**config.mk**
```make
export PLATFORM = asap7
export DESIGN_NAME = telemetry_frame_packer
export DESIGN_NICKNAME = d
export VERILOG_FILES = /design/src/rtl/telemetry_frame_packer_pkg.sv /design/src/rtl/telemetry_frame_packer_frame_byte_mux.sv /design/src/rtl/telemetry_frame_packer.sv
export SDC_FILE = /design/constraint.sdc
export NUM_CORES = 1
export LEC_CHECK = 0
export ABC_AREA = 0
export ABC_CLOCK_PERIOD_IN_PS = 910
export BUFFER_PORTS_ARGS = -buffer_cell BUFx4_ASAP7_75t_R
export CORE_ASPECT_RATIO = 1.25
export CORE_MARGIN = 1
export CORE_UTILIZATION = 55
export CORNER = TC
export DETAILED_ROUTE_END_ITERATION = 6
export GPL_TIMING_DRIVEN = 0
export PLACE_DENSITY = 0.78
export SLEW_MARGIN = 10
export SYNTH_ARGS = -nofsm -noshare
export SYNTH_HDL_FRONTEND = slang
export SYNTH_HIERARCHICAL = 1
export SYNTH_MINIMUM_KEEP_SIZE = 0
export SYNTH_SLANG_ARGS = --single-unit
```
**constraint.sdc**
```tcl
# times in ps, capacitances in fF
create_clock -name clk -period 910 [get_ports clk]
set_clock_uncertainty 20 [all_clocks]
set_input_delay 45.5 -clock clk [delete_from_list [all_inputs] [get_ports clk]]
set_output_delay 45.5 -clock clk [all_outputs]
set_load 1 [all_outputs]
```
**src/rtl/telemetry_frame_packer_pkg.sv**
```systemverilog
// Shared constants, event bit positions and FSM state type for the
// telemetry frame packer and its byte selector.
package telemetry_pkg;
    localparam logic [7:0] SOF_BYTE = 8'hA5;

    localparam int EV_COORD = 0;
    localparam int EV_LIGHT = 1;
    localparam int EV_CAR   = 2;
    localparam int EV_HUMAN = 3;
    localparam int EV_SEC   = 4;

    typedef enum logic [2:0] {
        ST_IDLE,
        ST_SOF,
        ST_TYPE,
        ST_BODY,
        ST_CHK
    } state_e;

    // SOF + TYPE + 8 coordinate bytes per ROI + red + green + STATUS + CHK.
    function automatic int frame_len(input int num_roi);
        return 6 + 8 * num_roi;
    endfunction
endpackage

```
**src/rtl/telemetry_frame_packer_frame_byte_mux.sv**
```systemverilog
// Selects one body byte of the frame (coordinates, timers, status) from the
// registered snapshot, given its index within the body.
module frame_byte_mux #(
    parameter int NUM_ROI = 1,
    parameter int COORD_W = 10,
    parameter int TIME_W  = 5,
    parameter int IDX_W   = 4
) (
    input  logic [NUM_ROI*4*COORD_W-1:0] roi_coords,
    input  logic [TIME_W-1:0]            red_time,
    input  logic [TIME_W-1:0]            green_time,
    input  logic [7:0]                   status,
    input  logic [IDX_W-1:0]             body_idx,
    output logic [7:0]                   body_byte
);
    localparam int NUM_COORDS  = NUM_ROI * 4;
    localparam int COORD_BYTES = 2 * NUM_COORDS;

    logic [15:0] coord_ext;

    // NOTE: every signal assigned in always_comb gets a default first, so no path leaves it unassigned and no latch is inferred.
    always_comb begin
        coord_ext = '0;
        for (int c = 0; c < NUM_COORDS; c++) begin
            if ((int'(body_idx) >> 1) == c) begin
                coord_ext = 16'(roi_coords[c*COORD_W +: COORD_W]);
            end
        end

        body_byte = 8'h00;
        // Even index carries the high byte of a coordinate, odd index the low byte.
        if (int'(body_idx) < COORD_BYTES) begin
            body_byte = body_idx[0] ? coord_ext[7:0] : coord_ext[15:8];
        end else if (int'(body_idx) == COORD_BYTES) begin
            body_byte = 8'(red_time);
        end else if (int'(body_idx) == COORD_BYTES + 1) begin
            body_byte = 8'(green_time);
        end else if (int'(body_idx) == COORD_BYTES + 2) begin
            body_byte = status;
        end
    end
endmodule

```
**src/rtl/telemetry_frame_packer.sv**
```systemverilog
// Snapshots intersection telemetry on event ticks and streams it as a framed,
// XOR-checksummed byte sequence over valid/ready; events during a frame coalesce.
module telemetry_frame_packer
    import telemetry_pkg::*;
#(
    parameter int         NUM_ROI  = 1,
    parameter int         COORD_W  = 10,
    parameter int         TIME_W   = 5,
    parameter logic [4:0] EVENT_EN = 5'b11111
) (
    input  logic                         clk,
    input  logic                         reset,
    input  logic                         ev_coord,
    input  logic                         ev_light,
    input  logic                         ev_warn_car,
    input  logic                         ev_warn_human,
    input  logic                         ev_sec,
    input  logic [NUM_ROI*4*COORD_W-1:0] roi_coords,
    input  logic [TIME_W-1:0]            red_left_time,
    input  logic [TIME_W-1:0]            green_left_time,
    input  logic                         traffic_light,
    input  logic                         traffic_amount,
    input  logic                         warn_car,
    input  logic                         warn_human,
    output logic [7:0]                   tx_data,
    output logic                         tx_valid,
    input  logic                         tx_ready,
    output logic                         busy,
    output logic [15:0]                  frames_sent,
    output logic [7:0]                   coalesced_cnt
);
    localparam int ROI_W    = NUM_ROI * 4 * COORD_W;
    localparam int LAST_IDX = frame_len(NUM_ROI) - 4;
    localparam int IDX_W    = $clog2(LAST_IDX + 2);

    state_e             state_q, state_d;
    logic [IDX_W-1:0]   body_idx_q, body_idx_d, mux_idx;
    logic [7:0]         tx_data_q, tx_data_d, mux_byte;
    logic               tx_valid_q, tx_valid_d, busy_q, busy_d;
    logic               pending_q, pending_d;
    logic [4:0]         ev_acc_q, ev_acc_d, ev_vec;
    logic [7:0]         snap_type_q, snap_type_d, snap_status_q, snap_status_d;
    logic [ROI_W-1:0]   snap_roi_q, snap_roi_d;
    logic [TIME_W-1:0]  snap_red_q, snap_red_d, snap_green_q, snap_green_d;
    logic [7:0]         chk_q, chk_d, coal_q, coal_d;
    logic [15:0]        frames_q, frames_d;
    logic               trigger, accept, do_snap;

    always_comb begin
        ev_vec           = '0;
        ev_vec[EV_COORD] = ev_coord;
        ev_vec[EV_LIGHT] = ev_light;
        ev_vec[EV_CAR]   = ev_warn_car;
        ev_vec[EV_HUMAN] = ev_warn_human;
        ev_vec[EV_SEC]   = ev_sec;
    end

    assign trigger = |(ev_vec & EVENT_EN);
    assign accept  = tx_valid_q && tx_ready;
    assign mux_idx = (state_q == ST_TYPE) ? '0 : body_idx_q + IDX_W'(1);

    frame_byte_mux #(
        .NUM_ROI (NUM_ROI),
        .COORD_W (COORD_W),
        .TIME_W  (TIME_W),
        .IDX_W   (IDX_W)
    ) u_byte_mux (
        .roi_coords (snap_roi_q),
        .red_time   (snap_red_q),
        .green_time (snap_green_q),
        .status     (snap_status_q),
        .body_idx   (mux_idx),
        .body_byte  (mux_byte)
    );

    always_comb begin
        state_d       = state_q;
        body_idx_d    = body_idx_q;
        tx_data_d     = tx_data_q;
        tx_valid_d    = tx_valid_q;
        pending_d     = pending_q;
        ev_acc_d      = ev_acc_q | ev_vec;
        snap_type_d   = snap_type_q;
        snap_roi_d    = snap_roi_q;
        snap_red_d    = snap_red_q;
        snap_green_d  = snap_green_q;
        snap_status_d = snap_status_q;
        chk_d         = chk_q;
        frames_d      = frames_q;
        coal_d        = coal_q;
        do_snap       = 1'b0;

        if (state_q != ST_IDLE && trigger) begin
            if (!pending_q) begin
                pending_d = 1'b1;
            end else if (coal_q != 8'hFF) begin
                coal_d = coal_q + 8'd1;
            end
        end

        case (state_q)
            ST_IDLE: do_snap = trigger;
            ST_SOF: if (accept) begin
                state_d   = ST_TYPE;
                tx_data_d = snap_type_q;
                chk_d     = 8'h00;
            end
            ST_TYPE: if (accept) begin
                state_d    = ST_BODY;
                body_idx_d = '0;
                tx_data_d  = mux_byte;
                chk_d      = chk_q ^ tx_data_q;
            end
            ST_BODY: if (accept) begin
                chk_d = chk_q ^ tx_data_q;
                if (body_idx_q == IDX_W'(LAST_IDX)) begin
                    state_d   = ST_CHK;
                    tx_data_d = chk_q ^ tx_data_q;
                end else begin
                    body_idx_d = body_idx_q + IDX_W'(1);
                    tx_data_d  = mux_byte;
                end
            end
            ST_CHK: if (accept) begin
                frames_d = frames_q + 16'd1;
                // Pending work (or a same-cycle trigger) chains straight into a new frame.
                if (pending_d) begin
                    do_snap = 1'b1;
                end else begin
                    state_d    = ST_IDLE;
                    tx_valid_d = 1'b0;
                    tx_data_d  = 8'h00;
                end
            end
            default: state_d = ST_IDLE;
        endcase

        if (do_snap) begin
            state_d       = ST_SOF;
            tx_data_d     = SOF_BYTE;
            tx_valid_d    = 1'b1;
            pending_d     = 1'b0;
            ev_acc_d      = '0;
            snap_type_d   = {3'b000, ev_acc_q | ev_vec};
            snap_roi_d    = roi_coords;
            snap_red_d    = red_left_time;
            snap_green_d  = green_left_time;
            snap_status_d = {4'b0000, traffic_amount, warn_human, warn_car, traffic_light};
        end

        busy_d = (state_d != ST_IDLE);
    end

    // NOTE: sequential state uses non-blocking assignments so every flop samples pre-edge values regardless of statement order.
    always_ff @(posedge clk) begin
        if (reset) begin
            state_q       <= ST_IDLE;
            body_idx_q    <= '0;
            tx_data_q     <= 8'h00;
            tx_valid_q    <= 1'b0;
            busy_q        <= 1'b0;
            pending_q     <= 1'b0;
            ev_acc_q      <= '0;
            snap_type_q   <= 8'h00;
            snap_roi_q    <= '0;
            snap_red_q    <= '0;
            snap_green_q  <= '0;
            snap_status_q <= 8'h00;
            chk_q         <= 8'h00;
            frames_q      <= 16'h0000;
            coal_q        <= 8'h00;
        end else begin
            state_q       <= state_d;
            body_idx_q    <= body_idx_d;
            tx_data_q     <= tx_data_d;
            tx_valid_q    <= tx_valid_d;
            busy_q        <= busy_d;
            pending_q     <= pending_d;
            ev_acc_q      <= ev_acc_d;
            snap_type_q   <= snap_type_d;
            snap_roi_q    <= snap_roi_d;
            snap_red_q    <= snap_red_d;
            snap_green_q  <= snap_green_d;
            snap_status_q <= snap_status_d;
            chk_q         <= chk_d;
            frames_q      <= frames_d;
            coal_q        <= coal_d;
        end
    end

    assign tx_data       = tx_data_q;
    assign tx_valid      = tx_valid_q;
    assign busy          = busy_q;
    assign frames_sent   = frames_q;
    assign coalesced_cnt = coal_q;
endmodule
```
==> out/metrics.yaml <==
outcome:
  outcome: "complete, no violations"
place:
  place.gp.congestion: 0.562
  place_area_um2: 100
  portBuffers: 95
  dpl.hpwl_um: 1460
synth:
  ys_seq_elements: 114
  synth_cell_types: 34
  syn_area_um2: 87.2
  synth_commonest_cells: "INVx1, DFFHQNx1, NAND2x1"
  async_flop_share_pct: 0
  synth_top_area_share_pct: 38.1
  synthCells: 715
  synth.most_common_cell: "INVx1"
  synth_area_leaders: "DFFHQNx1, OA211x2, NAND2x1"
  synth_flop_cell: "DFFHQNx1"
  post-synth-top-area-cell: "DFFHQNx1"
  synth_area_per_cell_um2: 0.122
  yosysWarnings: 33
  seq_area_frac_synth_pct: 38.1
drt:
  ant_nets: 0
  post-route-drc-count: 0
  vias: 7314
  viasPerCell: 6.84
  wl_um: 2030
  wl_per_cell_um: 1.90
  m2_length_um: 694
  dr.first_iter.drc_count: 168
  m4_wirelength_um: 159
  wl_m3_um: 1090
  drt-pass1-iter-count: 5
critical_path:
  crit_type: "flip-flop to flip-flop"
  cp_max_fo: 10
  crit_start: "state_q[2]"
  crit_required_ps: 964
  startpoint_type: "flip-flop"
  endpoint_kind: "flip-flop"
  arrival_ps: 537
  r2r-start: "state_q[2]"
sta:
  period_share_pct: 53.0
  finalCriticalPeriod_ps: 482
  holdWs_ps: 10.8
  timing.fmax_mhz: 2070
  setup_tns_ps: 0
  hold_violations: 0
  rsz0062_at_grt: "no"
  slew_headroom_pct: 67.1
  finalMaxSlewViolations: 0
  tightest_slew_ps: 105
  setup_violations: 0
pwr:
  p_switching_uw: 114
  irDropWorstVdd_v: 0.00260
  p_seq_share_pct: 37.2
  p_comb_share_pct: 17.2
  p_leak_nw: 111
  p_int_uw: 353
  p_clk_share_pct: 45.5
  power_uw: 467
  power.density_nw_per_um2: 4040
  swShare_pct: 24.4
clock_network:
  clockBufferDepth: 2
  cts_made_buffers: 17
  cts_root_buffer: "BUFx4"
  clock_latency_ps: 85
  post_cts_resized: 0
  clock-sinks: 114
  clkTransAtPathRegs_ps: 15
  tritoncts: "done"
  cts_max_level: 4
min_path:
  hp-class: "input pin to flip-flop"
  min_from: "ev_warn_human"
layout:
  seq_area_um2: 33.2
  diodes: 0
  finalInstanceArea_um2: 116
  drive_gt1_share_pct: 46.2
  multi_input_area_um2: 44.8
  layout.nets: 1016
  fill_cells: 742
  syn2layout_area_growth_pct: 32.4
floorplan:
  die_w_um: 13.3
  num_rows: 51
  die-height_um: 16.1
  start_util_pct: 56.4
  core_area_um2: 155
  dieArea_um2: 213
  pin_count: 96
global_routing:
  grt_pass1_wl_um: 3350
  grt_max_degree: 17
  grtUsageTotal_pct: 12.0
  grt-ovfl-total: 0
  grt_pass1_vias: 7141
flow_run:
  maxCapViolCount: 0
## per-stage QoR
stage                     cells  setup WS [ps]  utilization, %
after floorplan             718            478               -
after detailed placement    915            443            64.7
final                      1069            428            74.7
after CTS                  1069            432            74.7
after global placement      915            442            64.7
after global routing       1069            415            74.7
## area by class of cell
class | count | area share [%]
multi-input combinational | 434 | 38.8
sequential | 114 | 28.8
timing repair buffer | 217 | 16.1
clock buffer | 27 | 5.30
inverter | 121 | 4.61
buffer | 45 | 3.28
tap | 102 | 2.57
clock inverter | 5 | 0.404
tie | 4 | 0.151
## sequential cells by signal (all words and copies together) (netlist names), 8 cells and up
name	cells
coalesced_cnt	8
chk_q	8
snap_roi_q	40
frames_sent	16
tx_data	8
## power groups by stage
stage                     logic (mW)  clock network [mW]  registers (mW)
after floorplan               0.0543                   0           0.177
after global placement        0.0700                   0           0.178
after detailed placement      0.0707                   0           0.178
after CTS                     0.0799               0.213           0.174
after global routing          0.0843               0.219           0.174
final                         0.0805               0.213           0.174
## critical path: stages, from the launching register on
cell and delay [ps]:
DFFHQNx1 70, BUFx2 45, AND2x2 31, BUFx2 32
AOI21x1 30, INVx1 35, AND2x2 34, AO22x1 27
AO32x1 32, AO21x1 28, OA211x2 33, AO21x1 22
OA211x2 30
## worst paths after layout
path                                         end  slack [ps]  cells after the start
worst min register to register  coalesced_cnt[5]          43                      1
worst max-delay path                  tx_data[4]         428                     12
worst max register to register        tx_data[4]         428                     12
worst min-delay path                 ev_acc_q[3]          11                      4
## logic make-up after synthesis
kind of cell	synth area share [%]
simple gates	24.8
compound gates	23.4
buf+inv	10.4
flops	38.1
xor+xnor	3.19
other cells	0.0501
## routing by layer
| metal | track usage [%] | vias up | share of wire (%) |
|---|---|---|---|
| M6 | 0 | 0 | 0 |
| M3 | 26.3 | 427 | 54 |
| M7 | 0 | - | 0 |
| M4 | 3.32 | 101 | 7.8 |
| M2 | 24.2 | 3883 | 34 |
| M5 | 4.13 | 0 | 4.2 |
| M1 | - | 2903 | - |
## cell usage in the layout (no fill, tap or decap), drive strengths merged, types with 12 or more instances in the layout
master / n
NAND2: 90
AND3: 34
AO21: 45
OR4: 12
DFFHQN: 114
OR3: 23
BUF: 289
AOI21: 16
AND2: 34
OA211: 77
INV: 126
OA21: 18
## repair_timing
action                    CTS  global route
hold endpoints to repair   71             0
setup buffers               0             0
hold buffers              122             0
Note: power is estimated with default switching activity, not from simulation.
